===== config.mk =====
export PLATFORM = asap7
export DESIGN_NAME = udp_reg_responder
export DESIGN_NICKNAME = d
export VERILOG_FILES = /design/src/rtl/udp_reg_responder.sv
export SDC_FILE = /design/constraint.sdc
export NUM_CORES = 1
export LEC_CHECK = 0
export BUFFER_PORTS_ARGS = -buffer_cell BUFx4_ASAP7_75t_R
export CORE_AREA = 3 3 21.5 21.7
export CORNER = WC
export CTS_BUF_LIST = BUFx4_ASAP7_75t_R BUFx8_ASAP7_75t_R BUFx16f_ASAP7_75t_R
export DETAILED_ROUTE_END_ITERATION = 8
export DIE_AREA = 0 0 24.5 24.7
export GPL_ROUTABILITY_DRIVEN = 0
export GPL_TIMING_DRIVEN = 1
export PLACE_DENSITY = 0.73
export SLEW_MARGIN = 20
export SYNTH_ARGS = -nofsm -noshare
export SYNTH_HDL_FRONTEND = slang
export SYNTH_SLANG_ARGS = --single-unit

===== constraint.sdc =====
# times in ps, capacitances in fF
create_clock -name sysClk -period 630 [get_ports sysClk]
set_input_delay 0 -clock sysClk [delete_from_list [all_inputs] [get_ports sysClk]]
set_output_delay 0 -clock sysClk [all_outputs]
set_load 10 [all_outputs]

===== src/rtl/udp_reg_responder.sv =====
// Register read/write responder for the sysRx/sysTx side of the UDP link port.
// Define UDP_RESP_STATS_EN to add the statPackets/statDrops counters.
module udp_reg_responder #(
  parameter int ADDR_WIDTH = 11,
  parameter int REG_AW     = 24,
  parameter int RD_LATENCY = 2
) (
  input  logic              sysClk,
  input  logic              sysReset_n,
  output logic              sysRxEnable,
  input  logic              sysRxValid,
  input  logic              sysRxLast,
  input  logic [1:0]        sysByteIndex,
  input  logic [31:0]       sysRxData,
  output logic              sysRxReady,
  output logic              sysTxStrobe,
  output logic [31:0]       sysTxData,
  output logic              sysTxStart,
  input  logic              sysTxBusy,
  output logic [REG_AW-1:0] sysRegAddr,
  output logic [31:0]       sysRegWrData,
  output logic              sysRegStrobe,
  input  logic [31:0]       sysRegRdData
`ifdef UDP_RESP_STATS_EN
  ,
  output logic [15:0]       statPackets,
  output logic [15:0]       statDrops
`endif
);

  // state  | meaning
  // IDLE   | waiting for a packet while the transmitter is free
  // HDR    | accept and echo the header word
  // CMD_A  | accept the address word of a command pair
  // CMD_D  | accept the data word of a command pair
  // ACCESS | register bus write strobe or read latency wait
  // EMIT_A | write the echoed address word to the tx buffer
  // EMIT_D | write the reply data word to the tx buffer
  // START  | pulse sysTxStart when the reply is not empty
  // DRAIN  | swallow the rest of the packet without access

  typedef enum logic [3:0] {
    IDLE, HDR, CMD_A, CMD_D, ACCESS, EMIT_A, EMIT_D, START, DRAIN
  } stateT;

  localparam int          WCW       = ADDR_WIDTH - 1;
  localparam int unsigned CAP_WORDS = 2 ** (ADDR_WIDTH - 2);

  stateT             state, stateNxt;
  logic [WCW-1:0]    wcount, wcountNxt;
  logic [31:0]       aWord, aWordNxt;
  logic [31:0]       dWord, dWordNxt;
  logic              lastSeen, lastSeenNxt;
  logic              dropped, droppedNxt;
  logic [2:0]        timer, timerNxt;
  logic              txStrobeNxt;
  logic [31:0]       txDataNxt;
  logic              txStartNxt;
  logic [REG_AW-1:0] regAddrNxt;
  logic [31:0]       regWrDataNxt;
  logic              regStrobeNxt;

  logic              accept;
  logic              fullWord;
  logic              roomForPair;
  logic [ADDR_WIDTH:0] lastByteIdx;

  assign sysRxReady  = (state == HDR) || (state == CMD_A) ||
                       (state == CMD_D) || (state == DRAIN);
  assign accept      = sysRxValid && sysRxReady;
  assign fullWord    = (sysByteIndex == 2'd3);
  assign roomForPair = (32'(wcount) + 32'd2) <= CAP_WORDS;
  assign lastByteIdx = {wcount, 2'b00} - {{ADDR_WIDTH{1'b0}}, 1'b1};

  always_comb begin
    stateNxt     = state;
    wcountNxt    = wcount;
    aWordNxt     = aWord;
    dWordNxt     = dWord;
    lastSeenNxt  = lastSeen;
    droppedNxt   = dropped;
    timerNxt     = timer;
    txStrobeNxt  = 1'b0;
    txDataNxt    = sysTxData;
    txStartNxt   = 1'b0;
    regAddrNxt   = sysRegAddr;
    regWrDataNxt = sysRegWrData;
    regStrobeNxt = 1'b0;

    case (state)
      IDLE: begin
        if (sysRxValid && !sysTxBusy) begin
          stateNxt    = HDR;
          wcountNxt   = '0;
          droppedNxt  = 1'b0;
          lastSeenNxt = 1'b0;
        end
      end
      HDR: begin
        if (accept) begin
          if (!fullWord) begin
            droppedNxt = 1'b1;
            stateNxt   = sysRxLast ? START : DRAIN;
          end else begin
            txStrobeNxt = 1'b1;
            txDataNxt   = sysRxData;
            wcountNxt   = WCW'(1);
            stateNxt    = sysRxLast ? START : CMD_A;
          end
        end
      end
      CMD_A: begin
        if (accept) begin
          if (!fullWord) droppedNxt = 1'b1;
          if (sysRxLast) begin
            stateNxt = START;
          end else if (!fullWord) begin
            stateNxt = DRAIN;
          end else begin
            aWordNxt = sysRxData;
            stateNxt = CMD_D;
          end
        end
      end
      CMD_D: begin
        if (accept) begin
          if (!fullWord || !roomForPair) begin
            droppedNxt = 1'b1;
            stateNxt   = sysRxLast ? START : DRAIN;
          end else begin
            dWordNxt    = sysRxData;
            lastSeenNxt = sysRxLast;
            regAddrNxt  = aWord[REG_AW-1:0];
            timerNxt    = 3'(RD_LATENCY);
            if (aWord[31]) begin
              regStrobeNxt = 1'b1;
              regWrDataNxt = sysRxData;
            end
            stateNxt = ACCESS;
          end
        end
      end
      ACCESS: begin
        // reads count down from RD_LATENCY; capture on terminal count
        if (aWord[31]) begin
          stateNxt = EMIT_A;
        end else if (timer == 3'd0) begin
          dWordNxt = sysRegRdData;
          stateNxt = EMIT_A;
        end else begin
          timerNxt = timer - 3'd1;
        end
      end
      EMIT_A: begin
        txStrobeNxt = 1'b1;
        txDataNxt   = aWord;
        stateNxt    = EMIT_D;
      end
      EMIT_D: begin
        txStrobeNxt = 1'b1;
        txDataNxt   = dWord;
        wcountNxt   = wcount + WCW'(2);
        stateNxt    = lastSeen ? START : CMD_A;
      end
      START: begin
        if (wcount != '0) begin
          txStartNxt = 1'b1;
          txDataNxt  = 32'(lastByteIdx[ADDR_WIDTH-1:0]) << 16;
        end
        stateNxt = IDLE;
      end
      DRAIN: begin
        if (accept && sysRxLast) stateNxt = START;
      end
      default: stateNxt = IDLE;
    endcase
  end

  always_ff @(posedge sysClk or negedge sysReset_n) begin
    if (!sysReset_n) begin
      state        <= IDLE;
      wcount       <= '0;
      aWord        <= '0;
      dWord        <= '0;
      lastSeen     <= 1'b0;
      dropped      <= 1'b0;
      timer        <= '0;
      sysRxEnable  <= 1'b0;
      sysTxStrobe  <= 1'b0;
      sysTxData    <= '0;
      sysTxStart   <= 1'b0;
      sysRegAddr   <= '0;
      sysRegWrData <= '0;
      sysRegStrobe <= 1'b0;
    end else begin
      state        <= stateNxt;
      wcount       <= wcountNxt;
      aWord        <= aWordNxt;
      dWord        <= dWordNxt;
      lastSeen     <= lastSeenNxt;
      dropped      <= droppedNxt;
      timer        <= timerNxt;
      sysRxEnable  <= 1'b1;
      sysTxStrobe  <= txStrobeNxt;
      sysTxData    <= txDataNxt;
      sysTxStart   <= txStartNxt;
      sysRegAddr   <= regAddrNxt;
      sysRegWrData <= regWrDataNxt;
      sysRegStrobe <= regStrobeNxt;
    end
  end

`ifdef UDP_RESP_STATS_EN
  logic startEvt;
  logic dropEvt;

  assign startEvt = (state == START) && (wcount != '0);
  assign dropEvt  = (state == START) && dropped;

  always_ff @(posedge sysClk or negedge sysReset_n) begin
    if (!sysReset_n) begin
      statPackets <= '0;
      statDrops   <= '0;
    end else begin
      if (startEvt) statPackets <= statPackets + 16'd1;
      if (dropEvt)  statDrops   <= statDrops + 16'd1;
    end
  end
`endif

endmodule


Word level (Yosys, flattened, before mapping)
Cells that the tools add are included.
{"block": "totals", "register_bits": 174, "inputBits": 71, "elab_cells": 114, "output_inout_bits": 93}
{"block": "op_classes", "reduce_logical": 27, "n_eq_ne": 21, "order_cmp": 1, "add_sub_neg": 4, "n_mux": 46, "n_bitwise": 2}
{"op": "32-bit 2-to-1 mux", "n": 7}
{"op": "32-bit case mux with 4 select lines", "n": 1}
{"op": "32-bit case mux with 2 select lines", "n": 1}
{"op": "4-bit 2-to-1 mux", "n": 12}
{"op": "4-bit case mux with 8 select lines", "n": 1}
{"op": "10-bit 2-to-1 mux", "n": 3}
{"op": "10-bit case mux with 3 select lines", "n": 1}
{"op": "2-bit inequality test, second input constant", "n": 10}
{"op": "4-bit AND reduction", "n": 5}
{"op": "3-bit 2-to-1 mux", "n": 6}
{"op": "4-bit by 3-bit == test with 1-bit output, second input constant", "n": 4}
{"op": "10-bit by 2-bit adder with 11-bit output, second input constant", "n": 1}
{"op": "11-bit by 10-bit less-or-equal comparator with 1-bit output, second input constant", "n": 1}
{"op": "1-bit 2-to-1 mux", "n": 11}
{"op": "11-bit by 1-bit subtractor with 11-bit output, second input constant", "n": 1}
{"op": "10-bit by 2-bit adder with 10-bit output, second input constant", "n": 1}
{"op": "5-bit AND reduction", "n": 2}
{"op": "10-bit nonzero test", "n": 1}
{"op": "4-bit by 2-bit == test with 1-bit output, second input constant", "n": 2}
{"op": "3-bit case mux with 2 select lines", "n": 1}
{"op": "6-bit AND reduction", "n": 1}
{"op": "4-bit by 1-bit == test with 1-bit output, second input constant", "n": 1}
{"op": "4-bit == test, second input constant", "n": 1}
{"op": "4-bit logical NOT", "n": 1}
{"op": "15 further kinds", "n": 25}

Longest topological paths before layout
Gate-level depths: netlist (run 1).
{"block": "depth", "ltp_word": 8, "depth_mapped": 9, "depth_no_buf": 5}

Worst setup path before layout (run 1)
No wires, ideal clock.
{"block": "synth_timing", "path_type": "register to register", "start": "reg wcount[1]", "end": "reg sysRegAddr[10]", "synth_period_minus_slack_ps": 485.0, "setup_slack_ps": 145.0, "path_stages_with_launch": 9, "required_ps": 594.5, "setup_ps": 35.5, "n_path_buf": 3, "arrival_time_ps": 449.5, "cell_sequence": "DFFASRHQNx1 > BUFx4f > OR4x1 > OA31x2 > AND2x2 > BUFx3 > BUFx4f > NAND2x1 > OA21x2"}
{"block": "synth_between", "elab_chain_len": 6}
{"element": "start, declared", "line": "50", "text": "logic [WCW-1:0] wcount, wcountNxt;"}
{"element": "start signal, assigned", "line": "197", "text": "wcount <= wcountNxt;"}
{"element": "10-bit by 2-bit adder with 11-bit output", "line": "72", "text": "assign roomForPair = (32'(wcount) + 32'd2) <= CAP_WORDS;"}
{"element": "11-bit by 10-bit less-or-equal comparator with 1-bit output", "line": "72"}
{"element": "1-bit logical NOT", "line": "127", "text": "if (!fullWord || !roomForPair) begin"}
{"element": "1-bit logical OR", "line": "127"}
{"element": "1-bit NOT (no source line)"}
{"element": "3-bit AND reduction (no source line)"}
{"element": "end signal, assigned", "line": "207", "text": "sysRegAddr <= regAddrNxt;"}
{"element": "end, declared", "line": "20", "text": "output logic [REG_AW-1:0] sysRegAddr,"}
Every way passes these cells.
A chain may end at the register's enable or synchronous reset.

Worst setup path after layout (run 1)
{"block": "layout_timing", "start": "reg state[1]", "end": "reg aWord[15]"}
{"block": "layout_between", "elab_chain_len": 6, "elab_cells_between_ends": 9, "cone_classes": "eq/ne: 4; reduce/logical: 5"}
{"element": "start, declared", "line": "49", "text": "stateT state, stateNxt;"}
{"element": "start signal, assigned", "line": "196", "text": "state <= stateNxt;"}
{"element": "4-bit by 1-bit == test with 1-bit output or 4-bit by 2-bit == test with 1-bit output (tied branches)"}
{"element": "1-bit logical OR (2 in series)", "line": "68", "text": "assign sysRxReady = (state == HDR) || (state == CMD_A) ||"}
{"element": "1-bit logical OR", "line": "69", "text": "(state == CMD_D) || (state == DRAIN);"}
{"element": "1-bit logical AND", "line": "70", "text": "assign accept = sysRxValid && sysRxReady;"}
{"element": "4-bit AND reduction (no source line) (*)"}
{"element": "end signal, assigned", "line": "198", "text": "aWord <= aWordNxt;"}
{"element": "end, declared", "line": "51", "text": "logic [31:0] aWord, aWordNxt;"}
Mark *: on every way between the ends. The rest lies on a longest branch, timed or not.

==> key figures, run 1 <==
Floorplan
  • Die Y: 24.7 um
  • Initial Util: 39.7%
  • Die width: 24.5 um
  • # IOs: 164
  • Core region area: 339 um2
  • Row cnt: 68
  • Die Area: 605 um2

STA
  • Min Tclk post-route: 607 ps
  • Final Cycle Share: 96.4%
  • Worst rel slew slack: 38.5%
  • Final slew viol count: 0
  • Slew of the pin with the lowest slew margin: 197 ps
  • RSZ-0062 raised after global routing: no
  • Fmax: 1650 MHz
  • Endpoints failing setup: 0
  • Final Skew: 11.7 ps
  • Setup TNS Final: 0 ps
  • Hold Slack: 3.17 ps
  • Final-report hold violation count: 0

Place
  • PortBufs: 163
  • Placed cell count: 1383
  • DP HPWL: 2630 um
  • Placed cell area: 161 um2

Setup path
  • Cell at the slowest stage of the critical path: DFFASRHQNx1
  • Register-to-Register Setup Slack: 23 ps
  • Buf/Inv on CP: 3
  • Max incr delay on CP: 150 ps
  • R2R Path Start: state[1]
  • CP arrival: 730 ps
  • Setup CP Type: reg -> reg
  • Worst endpoint required time: 753 ps
  • Delay-heaviest family, CP: simple AND/OR/NAND/NOR gates
  • Crit path cell chain: BUFx2, OR3x1, OR4x1, BUFx6f, NAND2x1, OA21x2, BUFx2
  • Reg2Reg Capture Point: aWord[15]
  • CP Capture Type: flip-flop
  • Crit path top cell by count: BUFx2
  • CP max FO: 64
  • Critical Path Source Type: flip-flop
  • R2r worst-path depth: 7

Clock tree
  • Clock Latency Late Sink: 160 ps
  • Root buffer cell: BUFx4
  • H-Tree Depth: 4
  • CTS tree: done
  • CTS Buffer Depth: 2
  • Total CTS buffers: 17
  • Clk slew on worst S/H paths: 23 ps
  • Clock sink count: 174

Synth
  • Area fraction of the dominant cell type after synthesis: 49.0%
  • Dominant cells by area after synthesis: DFFASRHQNx1 (49%), OA21x2 (9.6%), NAND2x1 (6.3%)
  • Commonest cells post-synth: DFFASRHQNx1 (174), OA21x2 (127), INVx1 (120), NAND2x1 (97), AO21x1 (79)
  • Synthesized cell area: 135 um2
  • #FFs+latches synth: 174
  • Sequential share of the synthesized area: 49.0%
  • Top_reg_cell synth: DFFASRHQNx1
  • Synth unique cells: 40
  • Avg Cell Area, Syn: 0.143 um2
  • Yosys top cell by area: DFFASRHQNx1
  • Count leader, synth: DFFASRHQNx1
  • Yosys warnings: 1
  • Cells after Synth: 940
  • FFs w/ async S/R, synth: 100%

Global route
  • GRT Total Usage: 7.46%
  • First-pass GRT wire length: 5770 um
  • Congestion Overflow GR: 0
  • Number of global-route vias before repair: 10.5k
  • Largest net degree at the start of global routing: 81

Power and ir drop
  • Peak supply drop: 3.36 mV
  • PwrDens: 10100 mW/mm2
  • Leakage power: 2.04 uW

Route
  • Via density: 6.61
  • Initial DRC count: 167
  • First-pass detailed-route iteration total: 4
  • Antenna viol nets, final: 0
  • # DRC: 0
  • Vias: 11.5k
  • Total Wirelength: 3840 um
  • Wirelength per Cell: 2.21 um

Worst hold path
  • Hold EP: sysTxStrobe
  • Hold WC Path Type: in -> reg
  • Hold depth: 6
  • Hold Crit Start: sysRxValid

Job
  • Max_cap viols: 0

Finish
  • Post-Route Utilization: 56.4%
  • Share of cells above drive strength 1: 48.5%
  • Final cell count without fillers: 1741
  • Post-route cell area: 191 um2
  • Ant diodes: 0
  • Fill count: 1610
  • Area Overhead vs Synth: 42.0%
  • # nets final: 1663

Status
  • Status: finished clean
[cells in the final DEF, fill, tap and decap left out, types with 4 or more instances in the layout]
cell type | Yosys | final
BUFx2 | 39 | 344
TIEHIx1 | 1 | 175
DFFASRHQNx1 | 174 | 174
BUFx4 | 0 | 167
OA21x2 | 127 | 127
INVx1 | 120 | 120
NAND2x1 | 97 | 97
AO21x1 | 79 | 79
AND2x2 | 66 | 66
NOR2x1 | 42 | 42
OR3x1 | 32 | 32
OAI22x1 | 22 | 22
AND3x1 | 17 | 17
BUFx16f | 0 | 16
OAI21x1 | 15 | 15
AOI21x1 | 12 | 12
OR4x1 | 10 | 10
AND4x1 | 7 | 7
OA211x2 | 7 | 7
XNOR2x2 | 6 | 6
BUFx6f | 1 | 6
BUFx3 | 17 | 6
AOI22x1 | 5 | 5
INVx3 | 0 | 5
OA222x2 | 4 | 4
OR2x2 | 4 | 4
[layout make-up]
type	count	area, um2	area share, %
clock buffers	22	5.82	3.04
well taps	136	3.97	2.07
inverters	121	5.31	2.77
multi-input cells	581	58.3	30.5
tie cells	175	7.65	4.00
repair buffers	522	43.6	22.8
clock inverters	10	0.787	0.411
flip-flops and latches	174	66.0	34.5
[power breakdown]
group / internal [uW] / switching (uW)
sequential: 449 / 98.5
combinational: 502 / 619
clock: 164 / 107
[registers in the layout, indices dropped and copies added, names as in the netlist]
signal and flops:
aWord 32, dWord 32, lastSeen 1, state 4, sysRegAddr 24, sysRegStrobe 1, sysRegWrData 32, sysRxEnable 1
sysTxData 32, sysTxStart 1, sysTxStrobe 1, timer 3, wcount 10
[timing repair]
action                    CTS  global route
hold buffers              286            40
hold endpoints to repair  324            33
setup buffers               0             0
[worst reg2reg max path, stage delays in order (launching register included)]
cell and delay, ps:
DFFASRHQNx1 150, BUFx2 79, OR3x1 68, OR4x1 69
BUFx6f 59, NAND2x1 81, OA21x2 38, BUFx2 27
[metal layers]
layer | global-route usage, % | wire length [um] | up-vias | part of all wire, %
M7 | 0 | 0 | - | 0
M5 | 2.37 | 166 | 0 | 4.3
M2 | 16.4 | 1330 | 6300 | 35
M6 | 0 | 0 | 0 | 0
M1 | - | - | 4243 | -
M4 | 2.59 | 469 | 128 | 12
M3 | 15.0 | 1880 | 835 | 49
[stage by stage]
step                setup slack [ps]  power, uW
floorplan                        145       1370
global placement                88.1       1590
detailed placement              86.6       1600
CTS                             52.7       1940
global route                    4.36       2010
finish                          22.9       1940
[how the worst max path moves through the flow]
stage               startpoint        endpoint  depth (start not counted)
global placement      state[1]        aWord[9]                          6
floorplan            wcount[1]  sysRegAddr[10]                          8
detailed placement    state[1]        aWord[6]                          6
global route          state[1]        aWord[9]                          7
finish                state[1]       aWord[15]                          7
CTS                   state[1]        aWord[6]                          7
[logic make-up (layout without fill, tap and decap cells)]
kind of cell,Yosys count,count (layout),share of synthesized area [%]
simple gates,283,283,18.9
compound gates,290,290,23.4
other cells,1,175,0.0325
xor+xnor,8,8,0.952
buf+inv,184,675,7.78
flops,174,174,49.0
Power figures use the tool's default switching activity.
==> run 2: changes to the inputs <==
Settings changed: PLACE_DENSITY 0.73 to 0.75, SLEW_MARGIN 20 to 25.
Clock period 630 ps to 509 ps, I/O delays scaled along.
==> key figures, run 2 (synthesis gave the netlist of run 1 again) <==
Power and ir drop
  • Clock Power Share: 14.0% (about the same)
  • Combinational power share: 58.0% (+0.2 points)
  • Seq pwr share: 28.1% (about the same)
  • Cell internal pwr: 1370 uW (+23%)
  • Peak supply drop: 4.52 mV (+34%)
  • PwrDens: 12500 mW/mm2 (+23%)
  • Sw frac: 42.6% (+0.13 points)
  • Leakage power: 2.06 uW (+1.2%)
  • Net Sw Power: 1020 uW (+23%)

STA
  • Final Cycle Share: 99.1% (+2.8 points)
  • Slew of the pin with the lowest slew margin: 201 ps (+4.02 ps)
  • Fmax: 1980 MHz (+20%)
  • Final slew viol count: 0 (unchanged)
  • Min Tclk post-route: 505 ps (-103 ps)
  • Final Skew: 12.1 ps (+0.379 ps)
  • Endpoints failing setup: 0 (unchanged)
  • RSZ-0062 raised after global routing: yes
  • Post-route setup slack: 4.46 ps (-18.5 ps)
  • Final-report hold violation count: 0 (unchanged)
  • Worst rel slew slack: 37.3% (-1.3 points)

Clock tree
  • CTS Buffer Depth: 2 (unchanged)
  • H-Tree Depth: 4 (unchanged)
  • Clk slew on worst S/H paths: 24 ps (about the same)
  • Total CTS buffers: 17 (unchanged)
  • Clock Latency Late Sink: 160 ps (about the same)
  • Clock sink count: 174 (unchanged)
  • Root buffer cell: BUFx4
  • CTS tree: done

Floorplan
  • Die Area: 605 um2 (unchanged)
  • Row cnt: 68 (unchanged)
  • # IOs: 164 (unchanged)
  • Die width: 24.5 um (unchanged)
  • Initial Util: 39.7% (unchanged)
  • Core region area: 339 um2 (unchanged)
  • Die Y: 24.7 um (unchanged)

Global route
  • Congestion Overflow GR: 0 (unchanged)
  • Largest net degree at the start of global routing: 89 (+9.9%)
  • Number of global-route vias before repair: 10.6k (+1.5%)
  • GRT Total Usage: 7.66% (+0.20 points)
  • First-pass GRT wire length: 5890 um (+2.0%)

Route
  • # DRC: 0 (unchanged)
  • M4 WL: 487 um (+3.8%)
  • Wirelength per Cell: 2.25 um (+2.0%)
  • M2 WL: 1280 um (-3.4%)
  • Initial DRC count: 257 (+54%)
  • Vias: 11.4k (-1.2%)
  • First-pass detailed-route iteration total: 4 (unchanged)
  • Antenna viol nets, final: 0 (unchanged)
  • WL M3: 1940 um (+3.2%)
  • Total Wirelength: 3880 um (+1.0%)
  • Via density: 6.59 (-0.28%)

Setup path
  • CP Capture Type: flip-flop
  • CP endpoint: sysTxData[3]
  • Register-to-Register Setup Slack: 4 ps (-18 ps)
  • Setup CP Type: reg -> reg
  • R2r worst-path depth: 7 (unchanged)
  • R2R Path Start: state[2]
  • CP max FO: 23 (-64%)
  • Beginning of the critical path: state[2]
  • Reg2Reg Capture Point: sysTxData[3]
  • CP arrival: 649 ps (-81 ps)
  • Worst endpoint required time: 653 ps (-100 ps)
  • Critical Path Source Type: flip-flop

Worst hold path
  • Hold WC Path Type: in -> reg
  • Hold Crit Start: sysRxLast
  • Hold depth: 8 (+2)

Finish
  • Area Overhead vs Synth: 41.9%
  • Fill count: 1561 (-3.0%)
  • Share of cells above drive strength 1: 48.0% (-0.52 points)
  • Commonest cells after routing, fill and taps aside: BUFx2 (313), TIEHIx1 (175), DFFASRHQNx1 (174)
  • # nets final: 1648 (-0.90%)
  • Final cell count without fillers: 1725 (-0.92%)
  • Commonest non-fill, non-tap cell in the layout: BUFx2
  • Ant diodes: 0 (unchanged)
  • Reg area: 66.0 um2 (unchanged)
  • Post-Route Utilization: 56.4% (-0.065 points)
  • Multi-input gate area: 58.3 um2 (unchanged)

Place
  • PortBufs: 163 (unchanged)
  • Placed cell count: 1400 (+1.2%)
  • DP HPWL: 2650 um (+0.70%)
  • Dpl ws: 11.3 ps (-75.3 ps)

Job
  • Max_cap viols: 0 (unchanged)

Status
  • Status: finished clean
==> run 2: through the flow <==
stage	total power (uW)	TNS [ps]	area, um2	hold slack [ps]
5_1_grt	2470	-2.31	191	5.79
4_1_cts	2380	0	190	0.160
3_5_place_dp	1990	0	163	40.7
6_report	2390	0	191	12.2
2_1_floorplan	1700	0	142	-28.2
3_3_place_gp	1980	0	163	41.2
==> run 2: final cells by class <==
class / count / area share (%)
Sequential cell: 174 / 34.5
Clock inverter: 10 / 0.412
Timing Repair Buffer: 507 / 22.7
Multi-Input combinational cell: 581 / 30.5
Tie cell: 175 / 4.00
Inverter: 121 / 2.78
Tap cell: 136 / 2.07
Clock buffer: 21 / 3.03
==> run 2: layer usage <==
metal	global-route usage (%)	vias to the layer above
M2	16.4	6217
M3	15.8	815
M6	0	0
M4	2.64	122
M5	2.31	2
M7	0	-
M1	-	4212
==> run 2: what timing repair did <==
action	in CTS	in global routing
pin swaps	0	1
endpoints found under the hold margin	321	1
setup buffers	0	9
setup endpoints to repair	1	50
hold buffers	284	1
==> run 2: critical path, stage by stage (launching register included) <==
cell and delay [ps]:
DFFASRHQNx1 108, BUFx3 60, NAND3x1 22, OR4x1 73
AO32x2 76, BUFx10 51, OR3x1 54, OA21x2 29
==> run 2: worst min-delay path by stage <==
stage	end	slack, ps
2_1_floorplan	aWord[0]	-28
3_3_place_gp	sysRegWrData[4]	41
3_5_place_dp	sysRegWrData[6]	41
4_1_cts	wcount[0]	0.2
5_1_grt	state[3]	6
6_report	state[3]	12
==> run 2: power groups by stage <==
stage	Combinational [uW]	Sequential, uW	Clock (uW)
3_3_place_gp	1300	674	0
3_5_place_dp	1320	676	0
4_1_cts	1370	671	336
5_1_grt	1440	679	348
2_1_floorplan	1050	651	0
6_report	1390	671	334
==> run 3: changes to the inputs <==
Settings changed: PLACE_DENSITY 0.75 to unset.
==> key figures, run 3 (synthesis gave the netlist of run 1 again) <==
Clock tree
  • H-Tree Depth: 4 (unchanged)
  • Clock sink count: 174 (unchanged)
  • CTS Buffer Depth: 2 (unchanged)
  • Clock Latency Late Sink: 164 ps (+4 ps)
  • Root buffer cell: BUFx4
  • CTS tree: done
  • Clk slew on worst S/H paths: 23 ps (about the same)
  • Total CTS buffers: 17 (unchanged)

Power and ir drop
  • Net Sw Power: 1020 uW (-0.13%)
  • Seq pwr share: 27.9% (-0.2 points)
  • PwrDens: 12500 mW/mm2 (about the same)
  • Combinational power share: 57.8% (-0.2 points)
  • Power, Total: 2390 uW (-0.16%)
  • Sw frac: 42.6% (about the same)
  • Clock Power Share: 14.3% (+0.3 points)
  • Peak supply drop: 4.10 mV (-9.2%)
  • Leakage power: 2.05 uW (-0.73%)
  • Cell internal pwr: 1370 uW (-0.18%)

Job
  • Max_cap viols: 0 (unchanged)

Route
  • First-pass detailed-route iteration total: 4 (unchanged)
  • Vias: 11.2k (-1.1%)
  • Initial DRC count: 216 (-16%)
  • # DRC: 0 (unchanged)
  • Via density: 6.51 (-1.3%)
  • Antenna viol nets, final: 0 (unchanged)
  • Total Wirelength: 3860 um (-0.70%)
  • Wirelength per Cell: 2.23 um (-0.87%)

Place
  • DP HPWL: 2700 um (+1.9%)
  • PortBufs: 163 (unchanged)

Setup path
  • Worst endpoint required time: 634 ps (-19 ps)
  • Crit path cell chain: BUFx6f, NAND3x1, OR4x1, BUFx2, BUFx2, OAI21x1, AND5x1, OA21x2
  • Critical Path Source Type: flip-flop
  • Setup CP Type: reg -> reg
  • Crit path top cell by count: BUFx2
  • Cell at the slowest stage of the critical path: DFFASRHQNx1
  • CP arrival: 622 ps (-27 ps)
  • CP Capture Type: flip-flop
  • CP max FO: 17 (-26%)
  • Max incr delay on CP: 112 ps (+4 ps)

Finish
  • Commonest cells after routing, fill and taps aside: BUFx2 (320), TIEHIx1 (175), DFFASRHQNx1 (174)
  • Share of cells above drive strength 1: 48.1% (+0.16 points)
  • # nets final: 1650 (+0.12%)
  • Commonest non-fill, non-tap cell in the layout: BUFx2
  • Area Overhead vs Synth: 41.8% (about the same)
  • Fill count: 1883 (+21%)
  • Ant diodes: 0 (unchanged)

Global route
  • First-pass GRT wire length: 5800 um (-1.5%)
  • Number of global-route vias before repair: 10.3k (-3.0%)
  • GRT Total Usage: 7.59% (-0.062 points)
  • Largest net degree at the start of global routing: 57 (-36%)
  • Congestion Overflow GR: 0 (unchanged)

STA
  • RSZ-0062 raised after global routing: no
  • Fmax: 2010 MHz (+1.6%)
  • Final-report hold violation count: 0 (unchanged)
  • Worst rel slew slack: 44.8% (+7.6 points)
  • Final Skew: 12.8 ps (+0.652 ps)
  • Final slew viol count: 0 (unchanged)
  • Final Cycle Share: 97.6% (-1.5 points)
  • Min Tclk post-route: 497 ps (-7.79 ps)
  • Slew of the pin with the lowest slew margin: 176 ps (-24.3 ps)
  • Setup TNS Final: 0 ps (unchanged)
  • Endpoints failing setup: 0 (unchanged)

Floorplan
  • # IOs: 164 (unchanged)
  • Die Area: 605 um2 (unchanged)
  • Die width: 24.5 um (unchanged)
  • Initial Util: 39.7% (unchanged)
  • Die Y: 24.7 um (unchanged)
  • Core region area: 339 um2 (unchanged)
  • Row cnt: 68 (unchanged)

Status
  • Status: finished clean

Worst hold path
  • Hold WC Path Type: in -> reg
run 3: changes by cell type in the layout (fill, tap and decap cells not counted), moves of 2 or more:
| cell | before | now |
|---|---|---|
| INVx6 | 0 | 2 |
| BUFx2 | 313 | 320 |
| BUFx6f | 12 | 10 |
| INVx4 | 1 | 3 |
| BUFx3 | 8 | 11 |
| INVx3 | 3 | 5 |
| BUFx5 | 8 | 4 |
| INVx2 | 4 | 2 |
run 3: layer usage:
metal | vias to the layer above | wire [um] | track usage (%)
M5 | 6 | 222 | 3.15
M4 | 154 | 370 | 2.32
M3 | 580 | 1850 | 15.1
M2 | 6287 | 1410 | 16.5
M7 | - | 0 | 0
M6 | 0 | 0 | 0
M1 | 4217 | - | -
run 3: timing repair:
| action | CTS | global route |
|---|---|---|
| hold endpoints to repair | 321 | 2 |
| setup endpoints to repair | 0 | 28 |
| hold buffers | 289 | 3 |
| setup buffers | 0 | 7 |
run 3: worst max-delay path: cells and delay by family, from the launching register on:
kind | cells | cell delay, ps
flops | 1 | 112
compound gates | 2 | 57
simple gates | 3 | 159
buf+inv | 3 | 130
run 3: per-stage QoR:
stage                     hold WS, ps  worst slack, ps  utilization (%)  area, um2  std cells
final                            6.92             12.2             56.3        191       1728
after global routing             2.64             3.55             56.3        191       1728
after CTS                       -40.9             1.47             56.0        190       1718
after detailed placement         30.0             19.9             47.8        162       1397
after global placement           32.9             27.9             47.8        162       1397
after floorplan                 -28.2             24.0                -        142       1114
run 3: final cells by class:
type | count | area [um2] | share of cell area (%)
Tap cell | 136 | 3.97 | 2.08
Multi-Input combinational cell | 581 | 58.3 | 30.5
Timing Repair Buffer | 509 | 43.1 | 22.6
Inverter | 121 | 5.32 | 2.79
Tie cell | 175 | 7.65 | 4.01
Clock inverter | 12 | 1.06 | 0.557
Clock buffer | 20 | 5.69 | 2.98
Sequential cell | 174 | 66.0 | 34.5
run 3: power by group through the flow:
| stage | clock network [uW] | logic (uW) | registers [uW] |
|---|---|---|---|
| 2_1_floorplan | 0 | 1050 | 651 |
| 3_3_place_gp | 0 | 1310 | 675 |
| 3_5_place_dp | 0 | 1310 | 676 |
| 4_1_cts | 347 | 1370 | 670 |
| 5_1_grt | 358 | 1440 | 676 |
| 6_report | 341 | 1380 | 667 |
run 3: worst paths after layout:
path,from,end,slack (ps),cells after the start
min in group asynchronous,sysReset_n,sysRegAddr[14],12,7
setup reg to reg,state[2],wcount[7],12,8
setup / recovery,state[2],wcount[7],12,8
hold reg to reg,timer[2],timer[2],80,1
hold / removal,sysByteIndex[0],timer[1],7,7
max in group asynchronous,sysReset_n,sysRegWrData[24],304,8
